This design was run with modified .lib files in place of the original ASAP7 PDK's. Gate delays, capacitances and power were changed (see the excerpt below), so these are not the results of the original ASAP7. The PDK's .lef, .gds and wire RC files are unchanged.

## src/rtl/dcache_pkg.sv

```systemverilog
// Shared types and geometry for the direct-mapped write-through data cache.
// Optional build macro used by dcache_ctrl: DCACHE_STATS_EN (read hit/miss counters).
package dcache_pkg;

  localparam int ADDR_W     = 16;
  localparam int DATA_W     = 16;
  localparam int LINE_WORDS = 4;
  localparam int NUM_LINES  = 4;

  localparam int OFFSET_W = $clog2(LINE_WORDS);
  localparam int INDEX_W  = $clog2(NUM_LINES);
  localparam int TAG_W    = ADDR_W - OFFSET_W - INDEX_W;

  typedef enum logic [1:0] {
    IDLE  = 2'd0,
    RESP  = 2'd1,
    FILL  = 2'd2,
    WRITE = 2'd3
  } state_t;

  // One cache line, word 0 in the least significant bits.
  typedef logic [LINE_WORDS-1:0][DATA_W-1:0] line_t;

  // Select one word of a line by its word offset.
  function automatic logic [DATA_W-1:0] pick_word(input line_t l, input logic [OFFSET_W-1:0] off);
    return l[off];
  endfunction

endpackage

```

## src/rtl/dcache_array.sv

```systemverilog
// Tag/valid/data storage for the data cache. Reads are combinational on the
// selected index; writes are either a full-line fill or a single-word update.
// Valid bits clear asynchronously on reset; tag and data are left as-is since
// an invalid line is never consulted.
module dcache_array
  import dcache_pkg::*;
(
  input  logic                clk,
  input  logic                reset_n,
  input  logic [INDEX_W-1:0]  index,
  output logic                valid,
  output logic [TAG_W-1:0]    tag,
  output line_t               line,
  input  logic                fill_en,
  input  logic [TAG_W-1:0]    fill_tag,
  input  line_t               fill_line,
  input  logic                word_en,
  input  logic [OFFSET_W-1:0] word_off,
  input  logic [DATA_W-1:0]   word_data
);

  logic [NUM_LINES-1:0] valid_q;
  logic [TAG_W-1:0]     tag_q  [NUM_LINES];
  line_t                data_q [NUM_LINES];

  assign valid = valid_q[index];
  assign tag   = tag_q[index];
  assign line  = data_q[index];

  // Valid bits: set on a line fill, cleared only by reset.
  always_ff @(posedge clk or negedge reset_n) begin
    if (!reset_n) begin
      valid_q <= '0;
    end else if (fill_en) begin
      valid_q[index] <= 1'b1;
    end
  end

  // Tag and data: a fill replaces the whole line, a write hit patches one word.
  always_ff @(posedge clk) begin
    if (fill_en) begin
      tag_q[index]  <= fill_tag;
      data_q[index] <= fill_line;
    end else if (word_en) begin
      data_q[index][word_off] <= word_data;
    end
  end

endmodule

```

## src/rtl/dcache_ctrl.sv

```systemverilog
// Direct-mapped, write-through, no-write-allocate data cache controller.
// Handshake: the CPU holds d_readC/d_writeC (plus address/data) until the
// one-cycle complete2 pulse and drops it in that same cycle; toward memory,
// d_readM/d_writeM stay high until the one-cycle mem_ack pulse.
// Optional build macro: DCACHE_STATS_EN adds saturating hit_cnt/miss_cnt outputs.
module dcache_ctrl
  import dcache_pkg::*;
(
  input  logic                         clk,
  input  logic                         reset_n,
  input  logic                         d_readC,
  input  logic                         d_writeC,
  input  logic [ADDR_W-1:0]            address_c,
  input  logic [DATA_W-1:0]            wdata_c,
  output logic [DATA_W-1:0]            rdata_c,
  output logic                         complete2,
  output logic                         d_readM,
  output logic                         d_writeM,
  output logic [ADDR_W-1:0]            address_m,
  output logic [DATA_W-1:0]            wdata_m,
  input  logic [DATA_W*LINE_WORDS-1:0] line_m,
  input  logic                         mem_ack,
  output state_t                       state_dbg
`ifdef DCACHE_STATS_EN
  ,
  output logic [15:0]                  hit_cnt,
  output logic [15:0]                  miss_cnt
`endif
);

  state_t              state;
  logic [ADDR_W-1:0]   req_addr;

  logic [OFFSET_W-1:0] cur_off;
  logic [INDEX_W-1:0]  cur_idx;
  logic [TAG_W-1:0]    cur_tag;
  logic [INDEX_W-1:0]  arr_idx;
  logic [OFFSET_W-1:0] req_off;

  logic                arr_valid;
  logic [TAG_W-1:0]    arr_tag;
  line_t               arr_line;
  line_t               fill_line;
  logic                hit;
  logic                rd_req;
  logic                fill_en;
  logic                word_en;

  assign cur_off   = address_c[OFFSET_W-1:0];
  assign cur_idx   = address_c[OFFSET_W +: INDEX_W];
  assign cur_tag   = address_c[ADDR_W-1 -: TAG_W];
  assign req_off   = req_addr[OFFSET_W-1:0];
  // While a fill is outstanding the array must point at the latched request.
  assign arr_idx   = (state == IDLE) ? cur_idx : req_addr[OFFSET_W +: INDEX_W];
  assign hit       = arr_valid && (arr_tag == cur_tag);
  // A simultaneous read and write is treated as a write.
  assign rd_req    = d_readC && !d_writeC;
  assign word_en   = (state == IDLE) && d_writeC && hit;
  assign fill_en   = (state == FILL) && mem_ack;
  assign fill_line = line_m;
  assign state_dbg = state;

  dcache_array u_array (
    .clk       (clk),
    .reset_n   (reset_n),
    .index     (arr_idx),
    .valid     (arr_valid),
    .tag       (arr_tag),
    .line      (arr_line),
    .fill_en   (fill_en),
    .fill_tag  (req_addr[ADDR_W-1 -: TAG_W]),
    .fill_line (fill_line),
    .word_en   (word_en),
    .word_off  (cur_off),
    .word_data (wdata_c)
  );

  // Request FSM with registered memory-side and CPU-side outputs.
  always_ff @(posedge clk or negedge reset_n) begin
    if (!reset_n) begin
      state     <= IDLE;
      req_addr  <= '0;
      rdata_c   <= '0;
      complete2 <= 1'b0;
      d_readM   <= 1'b0;
      d_writeM  <= 1'b0;
      address_m <= '0;
      wdata_m   <= '0;
    end else begin
      case (state)
        IDLE: begin
          if (d_writeC) begin
            state     <= WRITE;
            d_writeM  <= 1'b1;
            address_m <= address_c;
            wdata_m   <= wdata_c;
          end else if (d_readC) begin
            req_addr <= address_c;
            if (hit) begin
              rdata_c   <= pick_word(arr_line, cur_off);
              complete2 <= 1'b1;
              state     <= RESP;
            end else begin
              d_readM   <= 1'b1;
              address_m <= {address_c[ADDR_W-1:OFFSET_W], {OFFSET_W{1'b0}}};
              state     <= FILL;
            end
          end
        end
        RESP: begin
          complete2 <= 1'b0;
          state     <= IDLE;
        end
        FILL: begin
          if (mem_ack) begin
            d_readM   <= 1'b0;
            rdata_c   <= pick_word(fill_line, req_off);
            complete2 <= 1'b1;
            state     <= RESP;
          end
        end
        WRITE: begin
          if (mem_ack) begin
            d_writeM  <= 1'b0;
            complete2 <= 1'b1;
            state     <= RESP;
          end
        end
        default: state <= IDLE;
      endcase
    end
  end

`ifdef DCACHE_STATS_EN
  // Saturating read hit/miss counters, counted when a read leaves IDLE.
  always_ff @(posedge clk or negedge reset_n) begin
    if (!reset_n) begin
      hit_cnt  <= '0;
      miss_cnt <= '0;
    end else if (state == IDLE && rd_req) begin
      if (hit && hit_cnt != 16'hFFFF) begin
        hit_cnt <= hit_cnt + 16'd1;
      end else if (!hit && miss_cnt != 16'hFFFF) begin
        miss_cnt <= miss_cnt + 16'd1;
      end
    end
  end
`endif

endmodule

```

## config.mk

```make
export PLATFORM = asap7
export DESIGN_NAME = dcache_ctrl
export DESIGN_NICKNAME = d
export VERILOG_FILES = /design/src/rtl/dcache_pkg.sv /design/src/rtl/dcache_array.sv /design/src/rtl/dcache_ctrl.sv
export SDC_FILE = /design/constraint.sdc
export NUM_CORES = 1
export LEC_CHECK = 0
export BUFFER_PORTS_ARGS = -buffer_cell BUFx4_ASAP7_75t_R
export CORE_ASPECT_RATIO = 2
export CORE_MARGIN = 1
export CORE_UTILIZATION = 55
export CORNER = TC
export DETAILED_ROUTE_END_ITERATION = 16
export PLACE_DENSITY = 0.86
export SLEW_MARGIN = 15
export SYNTH_ARGS = -nofsm -noshare
export SYNTH_HDL_FRONTEND = slang
export SYNTH_SLANG_ARGS = --single-unit
export TC_NLDM_LIB_FILES = /design/modified/asap7sc7p5t_AO_RVT_TT_nldm_211120.lib /design/modified/asap7sc7p5t_INVBUF_RVT_TT_nldm_220122.lib /design/modified/asap7sc7p5t_OA_RVT_TT_nldm_211120.lib /design/modified/asap7sc7p5t_SIMPLE_RVT_TT_nldm_211120.lib /design/modified/asap7sc7p5t_SEQ_RVT_TT_nldm_220123.lib
```

## constraint.sdc

```tcl
# times in ps, capacitances in fF
create_clock -name clk -period 380 [get_ports clk]
set_input_delay 38 -clock clk [delete_from_list [all_inputs] [get_ports clk]]
set_output_delay 38 -clock clk [all_outputs]
set_load 1 [all_outputs]
```

## asap7_excerpts/config.mk

```make
# Excerpt of asap7/config.mk
# The design's config.mk overrides what is set with ?=.
export DONT_USE_CELLS          = *x1p*_ASAP7* *xp*_ASAP7*
export DONT_USE_CELLS          += SDF* ICG*
export MIN_ROUTING_LAYER       ?= M2
export MIN_CLK_ROUTING_LAYER   ?= M4
export MAX_ROUTING_LAYER       ?= M7
```

## asap7_excerpts/tech.lef

```lef
# Excerpt of asap7/lef/asap7_tech_1x_201209.lef
LAYER M1
  TYPE ROUTING ;
  DIRECTION VERTICAL ;
  PITCH 0.036 ;
  WIDTH 0.018 ;
END M1
LAYER M2
  TYPE ROUTING ;
  DIRECTION HORIZONTAL ;
  WIDTH 0.018 ;
  PITCH 0.045 0.036 ;
END M2
LAYER M3
  TYPE ROUTING ;
  DIRECTION VERTICAL ;
  PITCH 0.036 ;
  WIDTH 0.018 ;
END M3
LAYER M4
  TYPE ROUTING ;
  DIRECTION HORIZONTAL ;
  PITCH 0.048 ;
  WIDTH 0.024 ;
END M4
LAYER M5
  TYPE ROUTING ;
  DIRECTION VERTICAL ;
  PITCH 0.048 ;
  WIDTH 0.024 ;
END M5
LAYER M6
  TYPE ROUTING ;
  DIRECTION HORIZONTAL ;
  PITCH 0.064 ;
  WIDTH 0.032 ;
END M6
LAYER M7
  TYPE ROUTING ;
  DIRECTION VERTICAL ;
  PITCH 0.064 ;
  WIDTH 0.032 ;
  TYPE ROUTING ;
  DIRECTION VERTICAL ;
END M7
# Excerpt of asap7/lef/asap7sc7p5t_28_R_1x_220121a.lef
SITE asap7sc7p5t
  CLASS CORE ;
  SIZE 0.054 BY 0.270 ;
END asap7sc7p5t
```

## asap7_excerpts/setRC.tcl

```tcl
# Excerpt of asap7/setRC.tcl
# Resistance in kohm and capacitance in fF, per um of wire. Final timing uses extracted values instead.
set_layer_rc -layer M2 -resistance 4.62311E-02 -capacitance 1.84542E-01
set_layer_rc -layer M3 -resistance 3.63251E-02 -capacitance 1.53955E-01
set_layer_rc -layer M4 -resistance 2.03083E-02 -capacitance 1.89434E-01
set_layer_rc -layer M5 -resistance 1.93005E-02 -capacitance 1.71593E-01
set_layer_rc -layer M6 -resistance 1.18619E-02 -capacitance 1.76146E-01
set_layer_rc -layer M7 -resistance 1.25311E-02 -capacitance 1.47030E-01
set_wire_rc -signal -resistance 3.23151E-02 -capacitance 1.73323E-01
set_wire_rc -clock -resistance 5.13971E-02 -capacitance 1.44549E-01
```

## asap7_excerpts/modified/cells.lib

```liberty
/* Modified .lib (not the original ASAP7 values) */
/* An excerpt, not the whole library; the values are the modified ones that the flow read. Cells:
   for some kinds of gate, the type with the most total area after synthesis of run 1. Some cells of
   the worst setup path after synthesis of run 1 are included. Delay tables are given for some arcs
   of that path, cut to the rows and columns near its slews and loads. Where several tables fit an
   arc's edges, the slowest sets its delay; tables that set no delay on this path are left out.
   Further tables are examples, with their first few index points only. All files have the units and
   conditions of the first. Other cells, attributes and tables are omitted. */
/* /design/modified/asap7sc7p5t_AO_RVT_TT_nldm_211120.lib (modified) */
library (asap7sc7p5t_AO_RVT_TT_nldm_211120) {
  delay_model : table_lookup;
  capacitive_load_unit (1,ff);
  leakage_power_unit : "1pW";
  time_unit : "1ps";
  voltage_unit : "1V";
  nom_voltage : 0.7;
  lu_table_template (delay_template_7x7_x1) {
    variable_1 : input_net_transition;
    variable_2 : total_output_net_capacitance;
  }
  power_lut_template (power_template_7x7_x1) {
    variable_1 : input_transition_time;
    variable_2 : total_output_net_capacitance;
  }
  cell (AO22x1_ASAP7_75t_R) {
    area : 0.13122;
    leakage_power () {
      value : 222.64;
    }
    pin (Y) {
      direction : output;
      function : "(A1 * A2) + (B1 * B2)";
      timing () {
        related_pin : "B1";
        timing_sense : positive_unate;
        timing_type : combinational;
        when : "(!A1 * A2 * B2)";
        cell_fall (delay_template_7x7_x1) {
          index_1 ("5, 10, 20");
          index_2 ("0.72, 1.44");
          values ( \
            "23.2961, 26.4091", \
            "24.5644, 27.6746", \
            "27.6847, 30.7977" \
          );
        }
      }
      internal_power () {
        related_pin : "B2";
        when : "(!A1 * !A2 * B1)";
        rise_power (power_template_7x7_x1) {
          index_1 ("5, 10");
          index_2 ("0.72, 1.44");
          values ( \
            "0.146286, 0.152281", \
            "0.142297, 0.147681" \
          );
        }
      }
    }
    pin (A1) {
      direction : input;
      capacitance : 0.28743;
    }
    pin (A2) {
      direction : input;
      capacitance : 0.314604;
    }
    pin (B1) {
      direction : input;
      capacitance : 0.305638;
    }
    pin (B2) {
      direction : input;
      capacitance : 0.32605;
    }
  }
}
/* /design/modified/asap7sc7p5t_INVBUF_RVT_TT_nldm_220122.lib (modified) */
library (asap7sc7p5t_INVBUF_RVT_TT_nldm_211120) {
  lu_table_template (delay_template_7x7_x1) {
    variable_1 : input_net_transition;
    variable_2 : total_output_net_capacitance;
  }
  power_lut_template (power_template_7x7_x1) {
    variable_1 : input_transition_time;
    variable_2 : total_output_net_capacitance;
  }
  cell (BUFx2_ASAP7_75t_R) {
    area : 0.0729;
    leakage_power () {
      value : 349.251;
    }
    pin (Y) {
      direction : output;
      function : "A";
      internal_power () {
        related_pin : "A";
        rise_power (power_template_7x7_x1) {
          index_1 ("5, 10");
          index_2 ("1.44, 2.88, 5.76");
          values ( \
            "0.149462, 0.156609, 0.163064", \
            "0.146327, 0.152881, 0.16019" \
          );
        }
      }
    }
    pin (A) {
      direction : input;
      capacitance : 0.406052;
    }
  }
  cell (BUFx3_ASAP7_75t_R) {
    area : 0.08748;
    pin (Y) {
      direction : output;
      function : "A";
      timing () {
        related_pin : "A";
        timing_sense : positive_unate;
        timing_type : combinational;
        cell_fall (delay_template_7x7_x1) {
          index_1 ("5, 10, 20");
          index_2 ("1.44, 2.88, 5.76");
          values ( \
            "11.1485, 12.6407, 15.159", \
            "12.283, 13.7795, 16.2968", \
            "14.7551, 16.2384, 18.7418" \
          );
        }
      }
    }
    pin (A) {
      direction : input;
      capacitance : 0.478488;
    }
  }
  cell (INVx1_ASAP7_75t_R) {
    area : 0.04374;
    leakage_power () {
      value : 126.362;
    }
    pin (Y) {
      direction : output;
      function : "!A";
      timing () {
        related_pin : "A";
        timing_sense : negative_unate;
        timing_type : combinational;
        cell_rise (delay_template_7x7_x1) {
          index_1 ("5, 10");
          index_2 ("0.72, 1.44, 2.88");
          values ( \
            "4.90408, 6.98729, 11.0586", \
            "6.17655, 8.24729, 12.2922" \
          );
        }
      }
    }
    pin (A) {
      direction : input;
      capacitance : 0.588932;
    }
  }
}
/* /design/modified/asap7sc7p5t_OA_RVT_TT_nldm_211120.lib (modified) */
library (asap7sc7p5t_OA_RVT_TT_nldm_211120) {
  lu_table_template (delay_template_7x7_x1) {
    variable_1 : input_net_transition;
    variable_2 : total_output_net_capacitance;
  }
  cell (OA211x2_ASAP7_75t_R) {
    area : 0.11664;
    leakage_power () {
      value : 305.801;
    }
    pin (Y) {
      direction : output;
      function : "(A1 * B * C) + (A2 * B * C)";
      timing () {
        related_pin : "A1";
        timing_sense : positive_unate;
        timing_type : combinational;
        cell_rise (delay_template_7x7_x1) {
          index_1 ("5, 10, 20");
          index_2 ("1.44, 2.88, 5.76");
          values ( \
            "17.9739, 20.8344, 25.6102", \
            "18.9366, 21.8007, 26.5709", \
            "21.0513, 23.905, 28.6611" \
          );
        }
      }
    }
    pin (A1) {
      direction : input;
      capacitance : 0.361188;
    }
    pin (A2) {
      direction : input;
      capacitance : 0.382512;
    }
    pin (B) {
      direction : input;
      capacitance : 0.291421;
    }
    pin (C) {
      direction : input;
      capacitance : 0.299296;
    }
  }
}
/* /design/modified/asap7sc7p5t_SIMPLE_RVT_TT_nldm_211120.lib (modified) */
library (asap7sc7p5t_SIMPLE_RVT_TT_nldm_211120) {
  lu_table_template (delay_template_7x7_x1) {
    variable_1 : input_net_transition;
    variable_2 : total_output_net_capacitance;
  }
  cell (AND3x1_ASAP7_75t_R) {
    area : 0.08748;
    leakage_power () {
      value : 122.927;
    }
    pin (Y) {
      direction : output;
      function : "(A * B * C)";
    }
    pin (A) {
      direction : input;
      capacitance : 0.395136;
    }
    pin (B) {
      direction : input;
      capacitance : 0.37052;
    }
    pin (C) {
      direction : input;
      capacitance : 0.370034;
    }
  }
  cell (AND4x2_ASAP7_75t_R) {
    area : 0.11664;
    pin (Y) {
      direction : output;
      function : "(A * B * C * D)";
      timing () {
        related_pin : "D";
        timing_sense : positive_unate;
        timing_type : combinational;
        cell_fall (delay_template_7x7_x1) {
          index_1 ("5, 10");
          index_2 ("1.44, 2.88");
          values ( \
            "15.8381, 18.4258", \
            "17.3715, 19.9579" \
          );
        }
      }
    }
    pin (A) {
      direction : input;
      capacitance : 0.398048;
    }
    pin (B) {
      direction : input;
      capacitance : 0.369274;
    }
    pin (C) {
      direction : input;
      capacitance : 0.367618;
    }
    pin (D) {
      direction : input;
      capacitance : 0.379097;
    }
  }
  cell (NAND2x1_ASAP7_75t_R) {
    area : 0.08748;
    leakage_power () {
      value : 194.332;
    }
    pin (Y) {
      direction : output;
      function : "(!A) + (!B)";
      timing () {
        related_pin : "A";
        timing_sense : negative_unate;
        timing_type : combinational;
        cell_rise (delay_template_7x7_x1) {
          index_1 ("5, 10, 20");
          index_2 ("0.72, 1.44, 2.88");
          values ( \
            "8.19791, 10.5396, 15.107", \
            "9.55307, 11.9717, 16.5238", \
            "12.4431, 14.8161, 19.4246" \
          );
        }
      }
    }
    pin (A) {
      direction : input;
      capacitance : 0.70303;
    }
    pin (B) {
      direction : input;
      capacitance : 0.703135;
    }
  }
  cell (NOR2x1_ASAP7_75t_R) {
    area : 0.08748;
    leakage_power () {
      value : 139.507;
    }
    pin (Y) {
      direction : output;
      function : "(!A * !B)";
      timing () {
        related_pin : "A";
        timing_sense : negative_unate;
        timing_type : combinational;
        cell_rise (delay_template_7x7_x1) {
          index_1 ("5, 10, 20");
          index_2 ("0.72, 1.44");
          values ( \
            "9.49606, 12.3667", \
            "11.0345, 13.9278", \
            "13.4771, 16.6966" \
          );
        }
      }
    }
    pin (A) {
      direction : input;
      capacitance : 0.921251;
    }
    pin (B) {
      direction : input;
      capacitance : 0.935806;
    }
  }
  cell (OR3x1_ASAP7_75t_R) {
    area : 0.08748;
    leakage_power () {
      value : 123.483;
    }
    pin (Y) {
      direction : output;
      function : "(A) + (B) + (C)";
      timing () {
        related_pin : "C";
        timing_sense : positive_unate;
        timing_type : combinational;
        cell_fall (delay_template_7x7_x1) {
          index_1 ("5, 10, 20");
          index_2 ("1.44, 2.88, 5.76");
          values ( \
            "31.8511, 37.8521, 48.2477", \
            "32.9975, 39.0072, 49.3723", \
            "35.1018, 41.0867, 51.4857" \
          );
        }
      }
    }
    pin (A) {
      direction : input;
      capacitance : 0.431802;
    }
    pin (B) {
      direction : input;
      capacitance : 0.403735;
    }
    pin (C) {
      direction : input;
      capacitance : 0.403944;
    }
  }
  cell (TIEHIx1_ASAP7_75t_R) {
    area : 0.04374;
    leakage_power () {
      value : 1.49062;
    }
    pin (H) {
      direction : output;
      function : "1";
    }
  }
  cell (XNOR2x2_ASAP7_75t_R) {
    area : 0.16038;
    leakage_power () {
      value : 570.054;
    }
    pin (Y) {
      direction : output;
      function : "(A * B) + (!A * !B)";
      timing () {
        related_pin : "A";
        timing_sense : positive_unate;
        timing_type : combinational;
        when : "B";
        cell_rise (delay_template_7x7_x1) {
          index_1 ("5, 10");
          index_2 ("1.44, 2.88, 5.76");
          values ( \
            "15.194, 17.7582, 22.1617", \
            "15.9951, 18.559, 22.9634" \
          );
        }
      }
    }
    pin (A) {
      direction : input;
      capacitance : 0.651679;
    }
    pin (B) {
      direction : input;
      capacitance : 0.630033;
    }
  }
}
/* /design/modified/asap7sc7p5t_SEQ_RVT_TT_nldm_220123.lib (modified) */
library (asap7sc7p5t_SEQ_RVT_TT_nldm_220123) {
  lu_table_template (delay_template_7x7) {
    variable_1 : input_net_transition;
    variable_2 : total_output_net_capacitance;
  }
  power_lut_template (passive_power_template_7x1) {
    variable_1 : input_transition_time;
  }
  cell (DFFASRHQNx1_ASAP7_75t_R) {
    area : 0.37908;
    pin (QN) {
      direction : output;
      function : "IQN";
      timing () {
        related_pin : "CLK";
        timing_sense : non_unate;
        timing_type : rising_edge;
        cell_fall (delay_template_7x7) {
          index_1 ("5, 10");
          index_2 ("0.72, 1.44");
          values ( \
            "36.6214, 40.6931", \
            "37.8195, 41.9005" \
          );
        }
      }
    }
    pin (CLK) {
      direction : input;
      capacitance : 0.3194;
    }
    pin (D) {
      direction : input;
      capacitance : 0.387559;
    }
    pin (RESETN) {
      direction : input;
      capacitance : 0.510455;
    }
    pin (SETN) {
      direction : input;
      capacitance : 0.74482;
    }
    ff (IQN,IQNN) {
      clear : "!SETN";
      clocked_on : "CLK";
      next_state : "!D";
      preset : "!RESETN";
    }
  }
  cell (DFFHQNx1_ASAP7_75t_R) {
    area : 0.2916;
    leakage_power () {
      value : 314.74;
    }
    pin (QN) {
      direction : output;
      function : "IQN";
    }
    pin (CLK) {
      direction : input;
      capacitance : 0.327568;
      internal_power () {
        when : "(!D * !QN)";
        fall_power (passive_power_template_7x1) {
          index_1 ("5, 10, 20");
          values ( \
            "0.533668, 0.530477, 0.524991" \
          );
        }
      }
    }
    pin (D) {
      direction : input;
      capacitance : 0.385587;
    }
    ff (IQN,IQNN) {
      clocked_on : "CLK";
      next_state : "!D";
    }
  }
}
```

Results with the modified .lib:
; Use of the excerpt's cells after synthesis of run 1
[synth_cell_usage]
columns = cell_type, count, total_area_um2
row1 = DFFHQNx1, 304, 88.646
row2 = AO22x1, 257, 33.724
row3 = DFFASRHQNx1, 73, 27.673
row4 = BUFx2, 228, 16.621
row5 = INVx1, 354, 15.484
row6 = BUFx3, 171, 14.959
row7 = AND3x1, 65, 5.686
row8 = NAND2x1, 37, 3.237
row9 = NOR2x1, 34, 2.974
row10 = OA211x2, 22, 2.566
row11 = OR3x1, 20, 1.750
row12 = XNOR2x2, 9, 1.443
row13 = AND4x2, 1, 0.117
row14 = TIEHIx1, 1, 0.044
row15 = types not in the excerpt (22), 589, 66.339
row16 = all cells, 2165, 281.263

; Slew, load and delay along the worst setup path after synthesis of run 1
; No wires, ideal clock.
[synth_launch]
path_type = reg2reg
launch_clk_at_ps = 0.0
[synth_arcs]
columns = cell_type, arc, edges, in_slew_ps, fanout, output_load_fF, arc_delay_ps, out_arrival_ps
row1 = DFFASRHQNx1, CLK -> QN, rise -> fall, 0.0, 1, 0.91, 36.5, 36.5
row2 = BUFx6f, A -> Y, fall -> fall, 16.1, 10, 5.67, 14.8, 51.3
row3 = AND2x4, B -> Y, fall -> fall, 7.5, 9, 3.77, 17.3, 68.5
row4 = OR3x1, C -> Y, fall -> fall, 9.7, 7, 3.34, 40.6, 109.1
row5 = AO21x1, A2 -> Y, fall -> fall, 29.4, 1, 0.37, 22.7, 131.9
row6 = AND4x2, D -> Y, fall -> fall, 7.6, 5, 2.78, 19.0, 150.9
row7 = AO222x2, A2 -> Y, fall -> fall, 11.6, 2, 0.96, 41.1, 192.1
row8 = OR5x1, A -> Y, fall -> fall, 13.3, 1, 0.48, 37.1, 229.2
row9 = BUFx3, A -> Y, fall -> fall, 14.5, 8, 3.37, 15.3, 244.5
row10 = OR5x1, D -> Y, fall -> fall, 8.3, 4, 1.76, 52.1, 296.6
row11 = AO21x2, A2 -> Y, fall -> fall, 24.2, 7, 2.30, 29.4, 326.0
row12 = BUFx3, A -> Y, fall -> fall, 13.4, 10, 3.02, 14.7, 340.7
row13 = AO22x1, B1 -> Y, fall -> fall, 7.8, 1, 0.48, 23.0, 363.7
row14 = BUFx3, A -> Y, fall -> fall, 9.2, 1, 0.38, 11.0, 374.7
[synth_capture]
arrival_ps = 374.7
required_time_ps = 376.9
path_slack_ps = 2.2

Results with the modified .lib:
==> results of run 1 <==
## report_power, final
group	internal [W]	total [W]	switching [W]	leakage, nW
sequential	0.00202	0.00226	0.000232	112
combinational	0.00162	0.00295	0.00133	306
clock	0.000401	0.000725	0.000324	34.2
total	0.00404	0.00593	0.00189	452
## placed cells by master, fill, tap and decap left out, types with 41 or more instances in the layout
| master | count |
|---|---|
| AND3x1 | 65 |
| BUFx3 | 70 |
| BUFx4 | 153 |
| INVx1 | 354 |
| AO22x2 | 43 |
| AO22x1 | 214 |
| AOI22x1 | 131 |
| DFFASRHQNx1 | 73 |
| BUFx6f | 41 |
| AOI21x1 | 55 |
| TIEHIx1 | 73 |
| AO21x1 | 182 |
| AO32x1 | 66 |
| DFFHQNx1 | 304 |
## sequential cells by signal, indices dropped and copies added (netlist names)
signal           flops
u_array.data_q     256
u_array.tag_q       48
address_m           16
rdata_c             16
req_addr            16
wdata_m             16
u_array.valid_q      4
state_dbg            2
complete2            1
d_readM              1
d_writeM             1
## worst min-delay path: stages
cell and delay (ps):
BUFx4 15, INVx1 8, AOI22x1 8
## cell type report
type                       count  area (um2)
fill                        2265       210.7
multi-input combinational   1035       118.2
sequential                   377       116.3
timing repair buffer         266       27.82
inverter                     354       15.48
clock buffer                  27       8.077
tap                          236       6.882
tie                           73       3.193
clock inverter                 7      0.8019
## metal layers
metal / routed length [um] / share of wire [%] / track usage (%) / vias up
M3: 3139 / 48 / 24.63 / 1804
M2: 2091 / 32 / 29.26 / 10620
M4: 1178 / 18 / 4.053 / 150
M6: 4 / 0.061 / 0 / 0
M5: 180 / 2.7 / 2.473 / 9
M7: 0 / 0 / 0 / -
M1: - / - / - / 7141
## logic make-up (layout without fill, tap and decap cells)
| kind of cell | count (synthesis) | in the layout | share of synthesized area [%] |
|---|---|---|---|
| simple gates | 247 | 247 | 8.154 |
| xor+xnor | 15 | 15 | 0.8553 |
| buf+inv | 761 | 654 | 17.15 |
| flops | 377 | 377 | 41.36 |
| compound gates | 764 | 773 | 32.47 |
| other cells | 1 | 73 | 0.01555 |
## worst paths after layout
path                                              end  slack, ps  cells past startpoint
worst max-delay path            u_array.data_q[0][52]         -6                     12
max in group asynchronous                  wdata_m[7]        339                      2
worst min-delay path                     state_dbg[0]          5                      3
worst max register to register  u_array.data_q[0][52]         -6                     12
min in group asynchronous                 req_addr[6]          7                      2
worst min register to register             rdata_c[4]         36                      1
## per-stage QoR
| step | area [um2] | setup TNS (ps) |
|---|---|---|
| floorplan | 284.4 | 0 |
| global placement | 282.4 | -161.9 |
| detailed placement | 282.4 | -849.9 |
| CTS | 293.9 | -37.21 |
| global route | 296.8 | -1120 |
| finish | 296.8 | -288.6 |
## repair_timing
action	4_1_cts	5_1_grt
resized for setup	8	58
pin swaps	21	137
setup buffers	14	13
gates cloned	7	8
hold endpoints to repair	4	0
hold buffers	1	0
endpoints found under the setup margin	256	254
==> summary.txt, run 1 <==
Worst Tran Pin Value = 204.1 ps
gpl congestion = 0.6365
nets = 2227
RSZ-0062 raised after global routing = yes
CTS Buf Count = 19
I/O pins = 154
Residual DRC = 0
total leakage power = 452.4 nW
area grow syn2layout = 5.531%
Fin Hold WS = 4.794 ps
placed cell count = 2298
Power Total = 0.005928 W
Overall Global Routing Usage = 12.34%
P per Cell Area = 19970 mW/mm2
post-route setup slack = -6.351 ps
CP required = 430 ps
CP top delay family = simple AND/OR/NAND/NOR gates
Reg2Reg Launch Point = state_dbg[0]
Buf+Inv Stages, Crit Path = 3
clk sinks = 377
#FFs+latches synth = 377
post-synthesis instance area = 281.3 um2
crit path DAT = 436 ps
top cells by area, synth = DFFHQNx1, AO22x1, DFFASRHQNx1
Post-Layout Cell Count = 2375
outcome = finished with violations
Setup WS pre-CTS = -6.594 ps
Die Y = 33.98 um
Starting Density = 55.42%
top_reg_cell synth = DFFHQNx1
failing checks = negative setup slack
Die W = 17.99 um
f_max = 2588 MHz
Critical Path Start = state_dbg[0]
fin util = 58.48%
Hold Startpoint = mem_ack
first-pass GRT wire length = 9.674 mm
I/O Buffers = 153
grt ovf = 0
part of the cycle the worst path needs = 101.7%
crit-path most repeated cell = BUFx3
Max-cap violations = 0
Syn Inst Count = 2165
setup violators final = 106
Clock Latency Late Sink = 57 ps
Clock Tree Buf Depth = 3
count leader, synth = INVx1
Synth top area share = 31.52%
Post-synth ARST share = 19.36%
Final ANT Viol Nets = 0
first drt pass iteration count = 4
Vias/cell = 8.306
Core Footprint = 507.5 um2
Hold Path Class = input port to flop
hpwl dp = 4.719 mm
Die ar. = 611.3 um2
VDD IR-drop max = 11120 uV
CP max stage cell = OR5x1
Cell variety after synth = 36
top cells by count, synth = INVx1, DFFHQNx1, AO22x1
H-tree levels = 1
post-synthesis sequential area ratio = 41.36%
CP Launch Type = flop
Ant. Diodes = 0
Max-slew headroom = 36.21%
DRT Wirelength = 6.595 mm
fin crit period = 386.4 ps
final hold vios = 0
CP Capture Type = flop
Worst path max stage delay = 60 ps
Wirelength per Cell = 2.777 um
largest net degree at the start of global routing = 115
Final Skew = 7.644 ps
share of cells above drive strength 1 = 21.51%
worst-path fanout max = 6
CTS tree = built
cell taking the most area after synthesis = DFFHQNx1
Iter 0 DRT Violations = 484
Syn. warnings = 1
CP Cell Sequence = AND2x4, OR3x2, BUFx3, AO21x1, AND4x1, XNOR2x2, OR4x1, BUFx3, OR5x1, AO21x2, BUFx3, AO22x1
vias = 19730
CTS root buf = BUFx8
Core Rows = 118
Reg clk slew, reported paths = 10 ps
Post-Synthesis Mean Instance Area = 0.1299 um2
Setup CP Type = flop to flop
fin. max-slew vios = 0
vias in the first global route = 16870
No activity file was read; power rests on OpenSTA's default activity.
==> run 2, diff against run 1 <==
Settings changed: PLACE_DENSITY 0.86 to 0.84.
Clock period 380 ps to 390 ps, I/O delays scaled along.
Results with the modified .lib:
==> summary.txt, run 2 (synthesis gave the netlist of run 1 again) <==
outcome = finished with violations
failing checks = negative setup slack
Setup CP Type = flop to flop
post-route setup slack = -3.144 ps
vias in the first global route = 16690
hpwl dp = 4.695 mm
Post-Layout Cell Count = 2351
Die ar. = 611.3 um2
clk sinks = 377
Clock Tree Buf Depth = 3
vias = 19530
first-pass GRT wire length = 9.528 mm
Wirelength per Cell = 2.795 um
Max-cap violations = 0
M4 Use GR = 3.989%
total leakage power = 433.7 nW
I/O Buffers = 153
gr busiest metal = M2
RSZ-0062 raised after global routing = yes
H-tree levels = 1
Clock power frac = 12.5%
CTS root buf = BUFx8
flop-to-flop setup slack = -3 ps
Final ANT Viol Nets = 0
setup violators final = 55
Fin Hold WS = 6.264 ps
f_max = 2544 MHz
Die W = 17.99 um
Worst Tran Pin Value = 213.6 ps
Core Rows = 118
I/O pins = 154
final hold vios = 0
Top reg by flops = u_array.data_q
CTS Buf Count = 20
Residual DRC = 0
Setup WS pre-CTS = 0.9118 ps
grt ovf = 0
M3 Track Usage GR = 24.82%
VDD IR-drop max = 10930 uV
crit path DAT = 443 ps
commonest non-fill, non-tap cells in the layout = INVx1, DFFHQNx1, AO22x1, AO21x1, BUFx4
Overall Global Routing Usage = 12.22%
first drt pass iteration count = 5
Max-slew headroom = 33.24%
Total Neg Setup Slack = -61.53 ps
Die Y = 33.98 um
part of the cycle the worst path needs = 100.8%
fin crit period = 393.1 ps
Clock Latency Late Sink = 57 ps
fin. max-slew vios = 0
CP Capture Type = flop
placed cell count = 2282
Pint = 0.003882 W
Switching Share = 31.81%
CP required = 440 ps
share of cells above drive strength 1 = 18.68%
Final Skew = 6.738 ps
Starting Density = 55.42%
CP Launch Type = flop
largest net degree at the start of global routing = 115
fin util = 57.81%
RR Endpoint = u_array.data_q[1][20]
M2 Track Usage GR = 28.95%
Vias/cell = 8.308
Iter 0 DRT Violations = 655
DRT Wirelength = 6.570 mm
CTS tree = built
flip-flop count of the largest register after layout = 256
combinational power share = 49.0%
Ant. Diodes = 0
Core Footprint = 507.5 um2
commonest non-fill, non-tap cell in the layout = INVx1
Reg2Reg Launch Point = state_dbg[1]
nets = 2202
Sequential Power Share = 38.5%
net switching power = 0.001811 W
Hold Path Class = input port to async pin
Regs by FF count = u_array.data_q: 256 flops, u_array.tag_q: 48 flops
r2r worst-path depth = 13
area grow syn2layout = 4.323%
gpl congestion = 0.6378
P per Cell Area = 19400 mW/mm2
Reg clk slew, reported paths = 12 ps
worst-path fanout max = 9
[run 2: final cells by class]
class                      count  area, um2
multi-input combinational   1037      117.9
tap                          236      6.882
timing repair buffer         238      24.77
clock inverter                 6     0.4082
inverter                     354      15.48
sequential                   377      116.3
tie                           73      3.193
clock buffer                  30      8.515
fill                        2382      214.1
[run 2: worst max-delay path, cell delays in order, from the launching register on]
cell and delay (ps):
DFFASRHQNx1 49, AND2x4 22, OR3x1 41, BUFx3 21, AND2x2 29, OAI22x1 17, OAI22x1 9, OR5x1 49
BUFx6f 15, OR5x1 48, BUFx3 17, AO21x2 24, BUFx3 16, AO22x1 24
[run 2: per-layer routing]
metal	vias to the layer above	routed length, um
M5	10	130
M7	-	0
M1	7096	-
M2	10460	2087
M4	152	1174
M3	1817	3167
M6	0	10
[run 2: stage by stage]
stage / power, W / area (um2)
4_1_cts: 0.005604 / 290.7
2_1_floorplan: 0.004824 / 284.4
3_5_place_dp: 0.004899 / 281.1
6_report: 0.005693 / 293.4
5_1_grt: 0.005845 / 293.4
3_3_place_gp: 0.004854 / 281.1
[run 2: what timing repair did]
item	CTS	global route
hold endpoints to repair	9	0
resized for setup	0	17
endpoints found under the setup margin	20	256
cloned	1	12
setup buffers	5	14
pin swaps	1	61
hold buffers	1	0
[run 2: worst max-delay path by stage]
| stage | slack [ps] | cells past startpoint | start | to |
|---|---|---|---|---|
| floorplan | 12 | 13 | state_dbg[0] | u_array.data_q[1][45] |
| global placement | 2 | 13 | address_c[3] | u_array.data_q[1][30] |
| detailed placement | 0.9 | 12 | address_c[2] | u_array.data_q[0][31] |
| CTS | 0.2 | 13 | state_dbg[1] | u_array.data_q[1][26] |
| global route | -9 | 14 | state_dbg[0] | u_array.data_q[1][29] |
| finish | -3 | 13 | state_dbg[1] | u_array.data_q[1][20] |
[run 2: power groups by stage]
stage | Sequential (W) | Combinational, W | Clock (W)
3_5_place_dp | 0.00222 | 0.00268 | 0
2_1_floorplan | 0.00218 | 0.00265 | 0
6_report | 0.00219 | 0.00279 | 0.000712
5_1_grt | 0.00221 | 0.00289 | 0.000740
3_3_place_gp | 0.00221 | 0.00265 | 0
4_1_cts | 0.00219 | 0.00270 | 0.000710
